**src/rtl/swiwf_seqdiv.sv**
```systemverilog
// swiwf_seqdiv: sequential signed fixed-point restoring divider, one quotient bit per clock
module swiwf_seqdiv #(
  parameter int WIA = 13,
  parameter int WIB = 3,
  parameter int WF  = 16
) (
  input  logic               clk_i,
  input  logic               nrst_i,
  input  logic               start_i,
  input  logic [WIA+WF-1:0]  diva_i,
  input  logic [WIB+WF-1:0]  divb_i,
  output logic               busy_o,
  output logic               done_o,
  output logic [WIA+WF-1:0]  quo_o,
  output logic               ovf_o,
  output logic               dz_o
);
  localparam int NQ   = WIA + WF;
  localparam int NB   = WIB + WF;
  localparam int ITER = WIA + 2 * WF;
  localparam int CW   = $clog2(ITER + 1);
  typedef enum logic [1:0] {IDLE, CALC, FIX} state_e;
  state_e          state_q, state_d;
  logic [CW-1:0]   cnt_q, cnt_d;
  logic [ITER-1:0] dvd_q, dvd_d, mag_q, mag_d;
  logic [NB-1:0]   rem_q, rem_d, bmag_q, bmag_d, bmag_in;
  logic            sa_q, sa_d, sb_q, sb_d, dzf_q, dzf_d;
  logic            done_q, done_d, ovf_q, ovf_d, dz_q, dz_d;
  logic [NQ-1:0]   quo_q, quo_d, amag, qmax, qmin;
  logic [NB:0]     rem_sh;
  logic            ge, neg, big;
  assign qmax    = {1'b0, {(NQ-1){1'b1}}};
  assign qmin    = {1'b1, {(NQ-1){1'b0}}};
  assign amag    = diva_i[NQ-1] ? -diva_i : diva_i;
  assign bmag_in = divb_i[NB-1] ? -divb_i : divb_i;
  // the stored remainder stays below |B|, so one extra bit suffices after the shift
  assign rem_sh  = {rem_q, dvd_q[ITER-1]};
  assign ge      = rem_sh >= {1'b0, bmag_q};
  assign neg     = sa_q ^ sb_q;
  assign big     = |mag_q[ITER-1:NQ-1];
  always_comb begin
    state_d = state_q;
    cnt_d   = cnt_q;
    dvd_d   = dvd_q;
    mag_d   = mag_q;
    rem_d   = rem_q;
    bmag_d  = bmag_q;
    sa_d    = sa_q;
    sb_d    = sb_q;
    dzf_d   = dzf_q;
    done_d  = 1'b0;
    quo_d   = quo_q;
    ovf_d   = ovf_q;
    dz_d    = dz_q;
    case (state_q)
      IDLE: if (start_i) begin
        sa_d    = diva_i[NQ-1];
        sb_d    = divb_i[NB-1];
        bmag_d  = bmag_in;
        dvd_d   = {amag, {WF{1'b0}}};
        rem_d   = '0;
        mag_d   = '0;
        dzf_d   = divb_i == '0;
        cnt_d   = (divb_i == '0) ? '0 : CW'(ITER);
        state_d = (divb_i == '0) ? FIX : CALC;
      end
      CALC: begin
        rem_d   = ge ? NB'(rem_sh - {1'b0, bmag_q}) : rem_sh[NB-1:0];
        dvd_d   = dvd_q << 1;
        mag_d   = {mag_q[ITER-2:0], ge};
        cnt_d   = cnt_q - 1'b1;
        state_d = (cnt_q == CW'(1)) ? FIX : CALC;
      end
      FIX: begin
        done_d  = 1'b1;
        state_d = IDLE;
        quo_d   = dzf_q ? (sa_q ? qmin : qmax) :
                  big   ? (neg ? qmin : qmax) :
                  neg   ? -mag_q[NQ-1:0] : mag_q[NQ-1:0];
        ovf_d   = !dzf_q && big;
        dz_d    = dzf_q;
      end
      default: state_d = IDLE;
    endcase
  end
  always_ff @(posedge clk_i or negedge nrst_i) begin
    if (!nrst_i) begin
      state_q <= IDLE;
      cnt_q   <= '0;
      dvd_q   <= '0;
      mag_q   <= '0;
      rem_q   <= '0;
      bmag_q  <= '0;
      sa_q    <= 1'b0;
      sb_q    <= 1'b0;
      dzf_q   <= 1'b0;
      done_q  <= 1'b0;
      quo_q   <= '0;
      ovf_q   <= 1'b0;
      dz_q    <= 1'b0;
    end else begin
      state_q <= state_d;
      cnt_q   <= cnt_d;
      dvd_q   <= dvd_d;
      mag_q   <= mag_d;
      rem_q   <= rem_d;
      bmag_q  <= bmag_d;
      sa_q    <= sa_d;
      sb_q    <= sb_d;
      dzf_q   <= dzf_d;
      done_q  <= done_d;
      quo_q   <= quo_d;
      ovf_q   <= ovf_d;
      dz_q    <= dz_d;
    end
  end
  assign busy_o = state_q != IDLE;
  assign done_o = done_q;
  assign quo_o  = quo_q;
  assign ovf_o  = ovf_q;
  assign dz_o   = dz_q;
endmodule

```
**config.mk**
```make
export PLATFORM = asap7
export DESIGN_NAME = swiwf_seqdiv
export DESIGN_NICKNAME = d
export VERILOG_FILES = /design/src/rtl/swiwf_seqdiv.sv
export SDC_FILE = /design/constraint.sdc
export NUM_CORES = 1
export LEC_CHECK = 0
export BUFFER_PORTS_ARGS = -buffer_cell BUFx2_ASAP7_75t_R
export CORE_ASPECT_RATIO = 1.1
export CORE_MARGIN = 1.5
export CORE_UTILIZATION = 60
export CORNER = WC
export DETAILED_ROUTE_END_ITERATION = 7
export GPL_TIMING_DRIVEN = 1
export MAX_ROUTING_LAYER = M5
export PLACE_DENSITY = 0.79
export SYNTH_ARGS = -nofsm -noshare
export SYNTH_HDL_FRONTEND = slang
export SYNTH_SLANG_ARGS = --single-unit
```
**constraint.sdc**
```tcl
# times in ps, capacitances in fF
create_clock -name clk_i -period 850 [get_ports clk_i]
set_input_delay 127.5 -clock clk_i [delete_from_list [all_inputs] [get_ports clk_i]]
set_output_delay 127.5 -clock clk_i [all_outputs]
set_load 0.5 [all_outputs]
```
==> results of run 1 <==
power groups by stage:
stage	Combinational, mW	Clock, mW	Sequential, mW
final	0.578	0.156	0.255
after global routing	0.605	0.163	0.259
after CTS	0.576	0.157	0.255
after detailed placement	0.575	0	0.258
after global placement	0.569	0	0.257
after floorplan	0.556	0	0.243
routing by layer:
layer / share of wire, % / vias to the layer above / track usage (%)
M7: 0 / - / -
M6: 0 / 0 / -
M5: 1.9 / 0 / 1.88
M4: 9.2 / 53 / 2.30
M3: 52 / 528 / 19.7
M2: 36 / 5829 / 21.7
M1: - / 3910 / -
cells by family after synthesis:
kind of cell / count (synthesis) / synth area share, %
DFF: 155 / 39.3
adders and majority gates: 8 / 0.751
AOI/OAI and AO/OA: 358 / 28.1
buffers and inverters: 195 / 7.43
other: 1 / 0.0293
and+or+nand+nor: 243 / 15.1
xor gates and xnor gates: 87 / 9.33
sequential cells by signal (all words and copies together) (netlist names), 2 cells and up:
register	count
bmag_q	19
cnt_q	6
dvd_q	29
mag_q	45
quo_o	29
rem_q	19
state_q	2
worst reg2reg max path, stage delays in order, from the launching register on:
cell and delay (ps):
DFFASRHQNx1 105, INVx1 33, AND2x2 37, FAx1 36
MAJx2 54, OA211x2 52, OA211x2 57, OR4x1 57
AO21x1 61, NAND2x1 59, BUFx3 63, AO32x1 46
OR3x1 26
cell usage after synthesis (2+ instances only):
library cell / count
AND3x1: 41
MAJx2: 7
OAI21x1: 43
OAI22x1: 61
DFFASRHQNx1: 155
OA211x2: 22
NAND2x1: 47
OR4x1: 9
AO32x1: 30
AO221x1: 6
OR2x2: 25
NOR3x1: 2
AO31x2: 2
AO22x1: 6
BUFx2: 88
AND4x1: 16
AOI211x1: 6
XNOR2x2: 78
INVx1: 106
NOR2x1: 7
XOR2x2: 9
AND5x1: 5
OR3x1: 36
OR5x1: 6
AOI21x1: 15
AOI22x1: 4
OA21x2: 81
AND2x2: 42
NAND3x1: 7
AO21x1: 71
OA222x2: 7
cell usage in the layout (no fill, tap or decap), types with 5 or more instances in the layout:
| cell | instances |
|---|---|
| DFFASRHQNx1 | 155 |
| TIEHIx1 | 155 |
| INVx1 | 105 |
| BUFx2 | 96 |
| OA21x2 | 81 |
| XNOR2x2 | 78 |
| AO21x1 | 71 |
| OAI22x1 | 61 |
| NAND2x1 | 47 |
| OAI21x1 | 43 |
| AND2x2 | 42 |
| AND3x1 | 41 |
| OR3x1 | 36 |
| AO32x1 | 30 |
| OR2x2 | 25 |
| OA211x2 | 22 |
| BUFx10 | 17 |
| AND4x1 | 16 |
| AOI21x1 | 15 |
| OR4x1 | 9 |
| XOR2x2 | 9 |
| NAND3x1 | 7 |
| MAJx2 | 7 |
| NOR2x1 | 7 |
| OA222x2 | 7 |
| AO22x1 | 6 |
| AO221x1 | 6 |
| AOI211x1 | 6 |
| OR5x1 | 6 |
| AND5x1 | 5 |
cell type report:
type	instances	area, um2
Clock buffer	19	3.75
Sequential cell	155	58.8
Multi-Input combinational cell	696	79.6
Inverter	107	4.71
Tie cell	155	6.78
Fill cell	1255	75.4
Clock inverter	13	2.87
Timing Repair Buffer	103	7.81
Tap cell	120	3.50
how the worst max path moves through the flow:
stage	slack [ps]	cells past startpoint	start	endpoint
after floorplan	97	9	diva_i[3]	dvd_q[44]
after global placement	62	10	diva_i[0]	dvd_q[44]
after detailed placement	57	10	diva_i[0]	dvd_q[44]
after CTS	131	12	bmag_q[0]	rem_q[17]
after global routing	102	12	bmag_q[0]	rem_q[15]
final	129	12	bmag_q[0]	rem_q[17]
stage by stage:
step	setup WS (ps)	utilization, %
5_1_grt	102	69.0
3_5_place_dp	57.4	66.2
6_report	129	69.0
3_3_place_gp	62.1	66.2
2_1_floorplan	97.0	-
4_1_cts	131	68.9
==> results.md, run 1 <==
* Outcome: finished clean
* Critical path fanouts, max at 11
* Initial core utilization at 61.5%
* Cell taking the most area after synthesis: DFFASRHQNx1
* Crit. End Element: flip-flop
* DIE HEIGHT at 19.6 um
* WL M3 at 1410 um
* Worst rel slew slack at 21.6%
* Core Region at 243 um2
* I/O Buffers at 83
* CTS Buf Count at 17
* Hold slack at 10.7 ps
* First-pass DRT Iterations at 4
* PD cells at 5900 nW/um2
* Dpl cells at 1334
* Synth Cell Area at 150 um2
* GRT Residual Overflow at 0
* Sequential Power Share at 25.8%
* Logic gate share of total power at 58.4%
* Die area at 353 um2
* Final period util at 84.9%
* First-pass GRT wire length at 4470 um
* Sum of routed wire segments on M2 at 983 um
* Asr flop ratio synth at 100%
* DP HPWL at 1990 um
* Sink Count at 155
* Finished Cell Area at 168 um2
* R2R depth at 12
* CP startpoint kind: flip-flop
* Slowest-stage cell, CP: DFFASRHQNx1
* Main synth FF type: DFFASRHQNx1
* Post-CTS setup buffers at 0
* Crit path DAT at 815 ps
* Largest net degree at the start of global routing at 84
* Gate Count Post-Synth at 1047
* # nets final at 1287
* Final setup violation count at 0
* Non-filler cells, final at 1368
* Worst r2r src: bmag_q[0]
* Crit path largest cell delay at 105 ps
* Clock network fraction of total power at 15.8%
* Worst EP required at 944 ps
* Clock buffer depth at 2
* Final hold viol count at 0
* #FFs+latches synth at 155
* CTS H-Tree Depth at 4
* Yosys cell types at 38
* Worst R2R End: rem_q[17]
* Setup TNS at 0 ps
* Vias in the first global route at 9433
* Crit Path Class: flip-flop to flip-flop
* Unrepaired setup endpoints after global routing: no
* Sequential share of the synthesized area at 39.3%
* FMAX at 1390 MHz
* Routed len/inst at 1.97 um
* Net Switching at 0.394 mW
* CP Cell Sequence: INVx1 -> AND2x2 -> FAx1 -> MAJx2 -> OA211x2 -> OA211x2 -> OR4x1 -> AO21x1 -> NAND2x1 -> BUFx3 -> AO32x1 -> OR3x1
* Area growth from synthesis to layout at 12.2%
* ANT nets after route at 0
* DR vias at 10300
* Clk root buf: BUFx4
* Number of hold buffers added after cts at 0
* CTS tree: done
* ANT cells at 0
* Site row count at 60
* Final min period at 721 ps
* Max-Cap Viols at 0
* # IOs at 84
* Detailed Route WL at 2700 um
* Dpl cell area at 161 um2
* Clk_skew at 9.71 ps
* Gpl congestion at 0.618
* Warnings from Yosys at 1
* 1st-iter DRT viols at 314
* Synth top area cells: DFFASRHQNx1 39%, XNOR2x2 8.4%, OAI22x1 5.9%, OA21x2 5.5%, BUFx2 4.3%
* Hold Crit Class: input pin to async pin
* Worst IR Drop VDD at 0.00235 V
* Synth top area share at 39.3%
* Clock-pin slew on the worst setup and hold paths at 27 ps
* Final Max Slew Viols at 0
* Share of cells above drive strength 1 at 33.1%
* Sw Share at 39.8%
* Clock insertion delay at the later pin of the skew report at 128 ps
* Internal power at 0.594 mW
* Die Width at 18.1 um
* Syn avg cell area at 0.143 um2
* Gr usage total at 12.2%
* Total Power at 0.989 mW
* R2R setup slack at 129 ps
* M4 Wirelength at 249 um
* Pin slew with the least headroom to its limit at 251 ps
* Leak at 1670 nW
* CP bufs+invs at 2
* Post-DR vias/cell at 7.54
* CP most frequent cell: OA211x2
* DRC errors left at 0
* Post-cts sizing count at 0
* CP top delay family: compound AO/OA/AOI/OAI gates
(Power assumes the default switching activity.)
==> run 2, diff against run 1 <==
Clock period 850 ps to 750 ps, I/O delays scaled along.
==> run 2 against run 1 <==
Total power increased by 14%. Routed wire length increased by 0.52%. Maximum frequency increased by 1.1%. Die area unchanged. Sequential share of layout area decreased by 0.13 points. Register-to-register slack got worse by 92 ps. Sequential power increased by 12%.
==> results.md, run 2 (synthesized netlist as in run 1, its figures left out) <==
* Final hold viol count at 0 (unchanged)
* Unrepaired setup endpoints after global routing: no (unchanged)
* Clk root buf: BUFx4 (unchanged)
* WL M3 at 1430 um (was 1410 um)
* CP startpoint: bmag_q[0] (unchanged)
* Core Region at 243 um2 (unchanged)
* FMAX at 1400 MHz (was 1390 MHz)
* Detailed Route WL at 2710 um (was 2700 um)
* CP startpoint kind: flip-flop (unchanged)
* DRC errors left at 0 (unchanged)
* Outcome: finished clean (unchanged)
* Max FFs per register at 45 (unchanged)
* CTS Buf Count at 17 (unchanged)
* I/O Buffers at 83 (unchanged)
* Worst EP required at 840 ps (was 944 ps)
* Worst IR Drop VDD at 0.00274 V (was 0.00235 V)
* Clock-pin slew on the worst setup and hold paths at 28 ps (was 27 ps)
* Leak at 1690 nW (was 1670 nW)
* Dpl cell area at 162 um2 (was 161 um2)
* # fillers at 1272 (was 1255)
* Routed len/inst at 1.97 um (about the same)
* Worst r2r src: bmag_q[0] (unchanged)
* Final min period at 714 ps (was 721 ps)
* M4 Use GR at 2.20% (was 2.30%)
* Dpl cells at 1345 (was 1334)
* CTS tree: done (unchanged)
* Critical path fanouts, max at 10 (was 11)
* Finished Cell Area at 168 um2 (about the same)
* Total Power at 1.13 mW (was 0.989 mW)
* Clock buffer depth at 2 (unchanged)
* # IOs at 84 (unchanged)
* Pin slew with the least headroom to its limit at 267 ps (was 251 ps)
* Commonest non-fill, non-tap cells in the layout: 155 x DFFASRHQNx1, 155 x TIEHIx1, 105 x INVx1, 104 x BUFx2, 81 x OA21x2 (was 155 x DFFASRHQNx1, 155 x TIEHIx1, 105 x INVx1, 96 x BUFx2, 81 x OA21x2)
* M2 Use GR at 21.1% (was 21.7%)
* PD cells at 6700 nW/um2 (was 5900 nW/um2)
* DIE HEIGHT at 19.6 um (unchanged)
* Most Crowded Layer GR: M2 (unchanged)
* Reg area at 58.8 um2 (unchanged)
* M3 Use GR at 19.9% (was 19.7%)
* Area of the multi-input gates at 79.6 um2 (unchanged)
* Crit. End Element: flip-flop (unchanged)
* CTS H-Tree Depth at 4 (unchanged)
* R2R setup slack at 36 ps (was 129 ps)
* M4 Wirelength at 226 um (was 249 um)
* Die area at 353 um2 (unchanged)
* Hold Crit Class: input pin to async pin (unchanged)
* ANT cells at 0 (unchanged)
* Post-cts sizing count at 0 (unchanged)
* Final Max Slew Viols at 0 (unchanged)
* R2R depth at 12 (unchanged)
* Share of cells above drive strength 1 at 33.6% (was 33.1%)
* First-pass DRT Iterations at 4 (unchanged)
* Clock insertion delay at the later pin of the skew report at 126 ps (was 128 ps)
* First-pass GRT wire length at 4430 um (was 4470 um)
* Post-DR vias/cell at 7.52 (was 7.54)
* Die Width at 18.1 um (unchanged)
* Initial core utilization at 61.5% (unchanged)
* Worst rel slew slack at 16.5% (was 21.6%)
* GRT Residual Overflow at 0 (unchanged)
* Crit Path Class: flip-flop to flip-flop (unchanged)
* Gr usage total at 12.1% (was 12.2%)
* Non-filler cells, final at 1378 (was 1368)
* Vias in the first global route at 9383 (was 9433)
* Final core utilization at 69.3% (was 69.0%)
* Gpl congestion at 0.633 (was 0.618)
* DR vias at 10400 (was 10300)
* ANT nets after route at 0 (unchanged)
* Clk_skew at 9.81 ps (was 9.71 ps)
* CP endpoint: rem_q[15] (was rem_q[17])
* Largest register by flop count: mag_q (unchanged)
* Worst R2R End: rem_q[15] (was rem_q[17])
* DP HPWL at 1990 um (about the same)
* Crit path DAT at 804 ps (was 815 ps)
* 1st-iter DRT viols at 261 (was 314)
* Setup TNS at 0 ps (unchanged)
* Final period util at 95.1% (was 84.9%)
* Final setup violation count at 0 (unchanged)
* # nets final at 1297 (was 1287)
* Max-Cap Viols at 0 (unchanged)
* Largest net degree at the start of global routing at 87 (was 84)
* Area growth from synthesis to layout at 12.6% (was 12.2%)
* Site row count at 60 (unchanged)
* Sum of routed wire segments on M2 at 997 um (was 983 um)
* Sink Count at 155 (unchanged)
## run 2: cell types whose count changed in the layout (fill, tap and decap cells not counted), sizes merged
cell,before,now
BUF,122,131
CKINVDC,7,6
INV,113,115
## run 2: through the flow
step                      setup slack, ps  hold WS [ps]
after floorplan                      12.0          78.3
after global placement               28.9          80.5
after detailed placement             24.1          81.3
after CTS                            43.6          5.77
after global routing                 22.2          25.1
final                                36.4          16.0
## run 2: cell type report
| type | instances | area share [%] |
|---|---|---|
| tie | 155 | 4.02 |
| multi-input combinational | 696 | 47.3 |
| clock buffer | 18 | 2.12 |
| sequential | 155 | 34.9 |
| tap | 120 | 2.08 |
| timing repair buffer | 113 | 5.11 |
| inverter | 107 | 2.80 |
| clock inverter | 14 | 1.72 |
## run 2: report_power, final
part	total (mW)	leakage [nW]	switching, mW	internal, mW
combinational	0.664	1260	0.307	0.356
clock	0.178	105	0.0881	0.0897
sequential	0.286	323	0.0582	0.228
## run 2: worst min-delay path by stage
stage,startpoint,endpoint,depth (start not counted),slack (ps)
after floorplan,dvd_q[18],dvd_q[18],1,78
after global placement,dvd_q[34],dvd_q[34],1,80
after detailed placement,dvd_q[32],dvd_q[32],1,81
after CTS,nrst_i,dvd_q[34],1,6
after global routing,divb_i[17],bmag_q[18],3,25
final,nrst_i,dvd_q[35],2,16
## run 2: critical path, stage by stage (launching register included)
cell	delay (ps)
DFFASRHQNx1	107
INVx1	33
AND2x2	37
FAx1	35
MAJx2	55
OA211x2	52
OA211x2	57
OR2x2	41
AO221x1	83
NAND2x1	40
BUFx2	65
OR4x1	37
AO32x1	34
## run 2: repair_timing
item,in CTS,in global routing
setup buffers,0,0
hold buffers,0,1
endpoints found under the hold margin,0,1
## run 2: routing by layer
metal | part of all wire, % | up-vias
M7 | 0 | -
M6 | 0 | 0
M5 | 2.0 | 0
M4 | 8.3 | 52
M3 | 53 | 531
M2 | 37 | 5848
M1 | - | 3930
==> run 3, diff against run 2 <==
Settings changed: ABC_AREA from default to 1, MAX_ROUTING_LAYER M5 to default, TNS_END_PERCENT from default to 30.
==> run 3 against run 2 <==
Synthesized cell count rose by 22%. Combinational power increased by 26%. Hold slack worse by 0.20 ps. Critical path depth down 1. Cell count grew 15%. Flip-flop and latch count unchanged. Die area increased by 7.8%. Setup slack improved by 74 ps. Largest cell class unchanged. Via count increased by 6.0%. Maximum frequency up 12%. Cell area up 6.9%.
==> results.md, run 3 <==
* ANT nets after route at 0 (unchanged)
* DIE HEIGHT at 20.3 um (was 19.6 um)
* Sequential Power Share at 22.0% (was 25.4%)
* CTS H-Tree Depth at 4 (unchanged)
* Clock network fraction of total power at 13.7% (was 15.8%)
* First-pass GRT wire length at 4900 um (was 4430 um)
* Final Max Slew Viols at 0 (unchanged)
* Compound-Gate Fraction of Synth Area at 28.6% (was 28.1%)
* Max FFs per register at 45 (unchanged)
* #FFs+latches synth at 155 (unchanged)
* 1st-iter DRT viols at 271 (was 261)
* Cell taking the most area after synthesis: DFFASRHQNx1 (unchanged)
* Leak at 1750 nW (was 1690 nW)
* Detailed Route WL at 2930 um (was 2710 um)
* Area growth from synthesis to layout at 10.1% (was 12.6%)
* Post-synthesis xor/xnor area fraction at 6.58% (was 9.33%)
* Gate Count Post-Synth at 1275 (was 1047)
* CTS Buf Count at 17 (unchanged)
* CTS tree: done (unchanged)
* Synth top area share at 35.9% (was 39.3%)
* R2R depth at 11 (was 12)
* Largest register by flop count: mag_q (unchanged)
* Internal power at 0.699 mW (was 0.674 mW)
* DP HPWL at 2280 um (was 1990 um)
* Asr flop ratio synth at 100% (unchanged)
* Largest net degree at the start of global routing at 75 (was 87)
* WL M3 at 1590 um (was 1430 um)
* Sink Count at 155 (unchanged)
* Clock-pin slew on the worst setup and hold paths at 28 ps (about the same)
* Final min period at 640 ps (was 714 ps)
* Hold Crit Class: input pin to async pin (unchanged)
* PD cells at 7210 nW/um2 (was 6700 nW/um2)
* Fin worst setup slack at 110 ps (was 36.4 ps)
* Commonest non-fill, non-tap cells in the layout: 199 x INVx1, 155 x DFFASRHQNx1, 155 x TIEHIx1, 125 x NOR2x1, 107 x OAI21x1 (was 155 x DFFASRHQNx1, 155 x TIEHIx1, 105 x INVx1, 104 x BUFx2, 81 x OA21x2)
* Worst R2R End: rem_q[16] (was rem_q[15])
* CP startpoint kind: flip-flop (unchanged)
* Reg area at 58.8 um2 (unchanged)
* FMAX at 1560 MHz (was 1400 MHz)
* Clock insertion delay at the later pin of the skew report at 127 ps (was 126 ps)
* Pin slew with the least headroom to its limit at 245 ps (was 267 ps)
* Post-DR vias/cell at 6.93 (was 7.52)
* WP depth at 11 (was 12)
* Worst r2r src: dvd_q[44] (was bmag_q[0])
* Slowest-stage cell, CP: DFFASRHQNx1 (unchanged)
* Post-CTS setup buffers at 0 (unchanged)
* Top-count cell post-synth: INVx1 (was DFFASRHQNx1)
* Max-Cap Viols at 0 (unchanged)
* Final setup violation count at 0 (unchanged)
* CP top delay family: simple AND/OR/NAND/NOR gates (was compound AO/OA/AOI/OAI gates)
* Logic gate share of total power at 64.3% (was 58.9%)
* Crit path DAT at 751 ps (was 804 ps)
* Unrepaired setup endpoints after global routing: no (unchanged)
* Post-synthesis adder-cell area fraction at 0.205% (was 0.751%)
* Setup TNS at 0 ps (unchanged)
* Final period util at 85.3% (was 95.1%)
* M4 Wirelength at 268 um (was 226 um)
* Routed len/inst at 1.85 um (was 1.97 um)
* Crit path largest cell delay at 98 ps (was 107 ps)
* Gpl congestion at 0.547 (was 0.633)
* Synth Cell Area at 164 um2 (was 150 um2)
* Gr usage total at 9.57% (was 12.1%)
* DRC errors left at 0 (unchanged)
* Sum of routed wire segments on M2 at 1030 um (was 997 um)
* Share of cells above drive strength 1 at 22.6% (was 33.6%)
* Largest family of logic cells by synthesized area: compound AO/OA/AOI/OAI gates (unchanged)
* Syn avg cell area at 0.128 um2 (was 0.143 um2)
* Post-cts sizing count at 0 (unchanged)
* R2R setup slack at 110 ps (was 36 ps)
* Initial core utilization at 61.2% (was 61.5%)
* Area of the multi-input gates at 87.6 um2 (was 79.6 um2)
* Die Width at 18.7 um (was 18.1 um)
* First-pass DRT Iterations at 5 (was 4)
* Net Switching at 0.598 mW (was 0.453 mW)
* Warnings from Yosys at 1 (unchanged)
* Dpl ws at 122 ps (was 24.1 ps)
* Worst IR Drop VDD at 0.00417 V (was 0.00274 V)
* Clock buffer depth at 2 (unchanged)
* Die area at 381 um2 (was 353 um2)
* Number of hold buffers added after cts at 0 (unchanged)
* Sw Share at 46.1% (was 40.1%)
* Crit. End Element: flip-flop (unchanged)
* CP bufs+invs at 4 (was 2)
* I/O Buffers at 83 (unchanged)
* Yosys cell types at 36 (was 38)
* Sequential share of the synthesized area at 35.9% (was 39.3%)
* Worst rel slew slack at 23.3% (was 16.5%)
* ANT cells at 0 (unchanged)
* Most common cell after layout, fill and taps aside: INVx1
* Crit Path Class: flip-flop to flip-flop (unchanged)
* Final hold viol count at 0 (unchanged)
* # fillers at 1455 (was 1272)
* Main synth FF type: DFFASRHQNx1 (unchanged)
* Vias in the first global route at 10400 (was 9383)
* CP Cell Sequence: INVx1 -> NOR2x1 -> FAx1 -> INVx1 -> OA21x2 -> INVx2 -> AND3x1 -> NOR2x2 -> INVx2 -> AND3x1 -> OAI21x1 (was INVx1 -> AND2x2 -> FAx1 -> MAJx2 -> OA211x2 -> OA211x2 -> OR2x2 -> AO221x1 -> NAND2x1 -> BUFx2 -> OR4x1 -> AO32x1)
* Synth top area cells: DFFASRHQNx1 36%, OAI21x1 7.6%, NOR2x1 6.7%, INVx1 5.4%, AOI21x1 5.1% (was DFFASRHQNx1 39%, XNOR2x2 8.4%, OAI22x1 5.9%, OA21x2 5.5%, BUFx2 4.3%)
* Simple-gate share of the synthesized area at 18.2% (was 15.1%)
* Site row count at 63 (was 60)
* Critical path fanouts, max at 35 (was 10)
* DR vias at 11000 (was 10400)
* Clk_skew at 10.5 ps (was 9.81 ps)
* Clk root buf: BUFx4 (unchanged)
* Worst EP required at 862 ps (was 840 ps)
* Outcome: finished clean (unchanged)
* # IOs at 84 (unchanged)
* Core Region at 267 um2 (was 243 um2)
* # nets final at 1498 (was 1297)
* GRT Residual Overflow at 0 (unchanged)
* Synth cell count leaders: 202 x INVx1, 155 x DFFASRHQNx1, 125 x NOR2x1 (was 155 x DFFASRHQNx1, 106 x INVx1, 88 x BUFx2)
## run 3: changes by cell type after synthesis, sizes merged, moves of 30 or more
cell	previous run	this run
NOR2	7	127
INV	107	212
OAI21	43	107
XNOR2	78	19
AOI21	15	72
XOR2	9	48
NAND2	47	77
OR3	36	6
## run 3: power by group through the flow
stage | logic, mW | clock network [mW] | registers (mW)
2_1_floorplan | 0.782 | 0 | 0.277
5_1_grt | 0.881 | 0.185 | 0.290
3_5_place_dp | 0.836 | 0 | 0.289
4_1_cts | 0.838 | 0.179 | 0.286
3_3_place_gp | 0.826 | 0 | 0.287
6_report | 0.836 | 0.177 | 0.286
## run 3: final cells by class
cell class	count	area share, %
inverter	212	5.26
sequential	155	32.6
tap	126	2.04
timing repair buffer	100	4.16
tie	155	3.77
clock inverter	13	1.40
clock buffer	19	2.10
multi-input combinational	805	48.6
## run 3: routing by layer
metal	track usage [%]	share of wire [%]	vias up
M1	-	-	4341
M2	21.5	35	6034
M3	21.1	54	557
M4	2.04	9.2	51
M5	1.56	1.4	0
M6	0	0	0
M7	0	0	-
## run 3: kinds of logic after synthesis
| logic type | count (synthesis) |
|---|---|
| flops | 155 |
| other cells | 1 |
| compound gates | 420 |
| simple gates | 316 |
| fa+ha+maj | 2 |
| xor+xnor | 67 |
| buf+inv | 314 |
## run 3: worst max-delay path by stage
stage                    from         to  slack, ps
finish              dvd_q[44]  rem_q[16]        110
global route        dvd_q[44]  rem_q[16]         87
CTS                 dvd_q[44]  rem_q[16]        115
detailed placement  dvd_q[44]  rem_q[16]        122
global placement    dvd_q[44]   mag_q[0]        136
floorplan           dvd_q[44]   rem_q[2]        213
## run 3: per-stage QoR
stage / area [um2] / hold WS (ps) / instances / power (mW) / util, %
after detailed placement: 174 / 82.3 / 1552 / 1.12 / 65.0
final: 180 / 15.8 / 1585 / 1.30 / 67.4
after global placement: 174 / 80.8 / 1552 / 1.11 / 65.0
after floorplan: 170 / 78.3 / 1429 / 1.06 / -
after CTS: 180 / 1.77 / 1584 / 1.30 / 67.3
after global routing: 180 / 13.5 / 1585 / 1.36 / 67.4
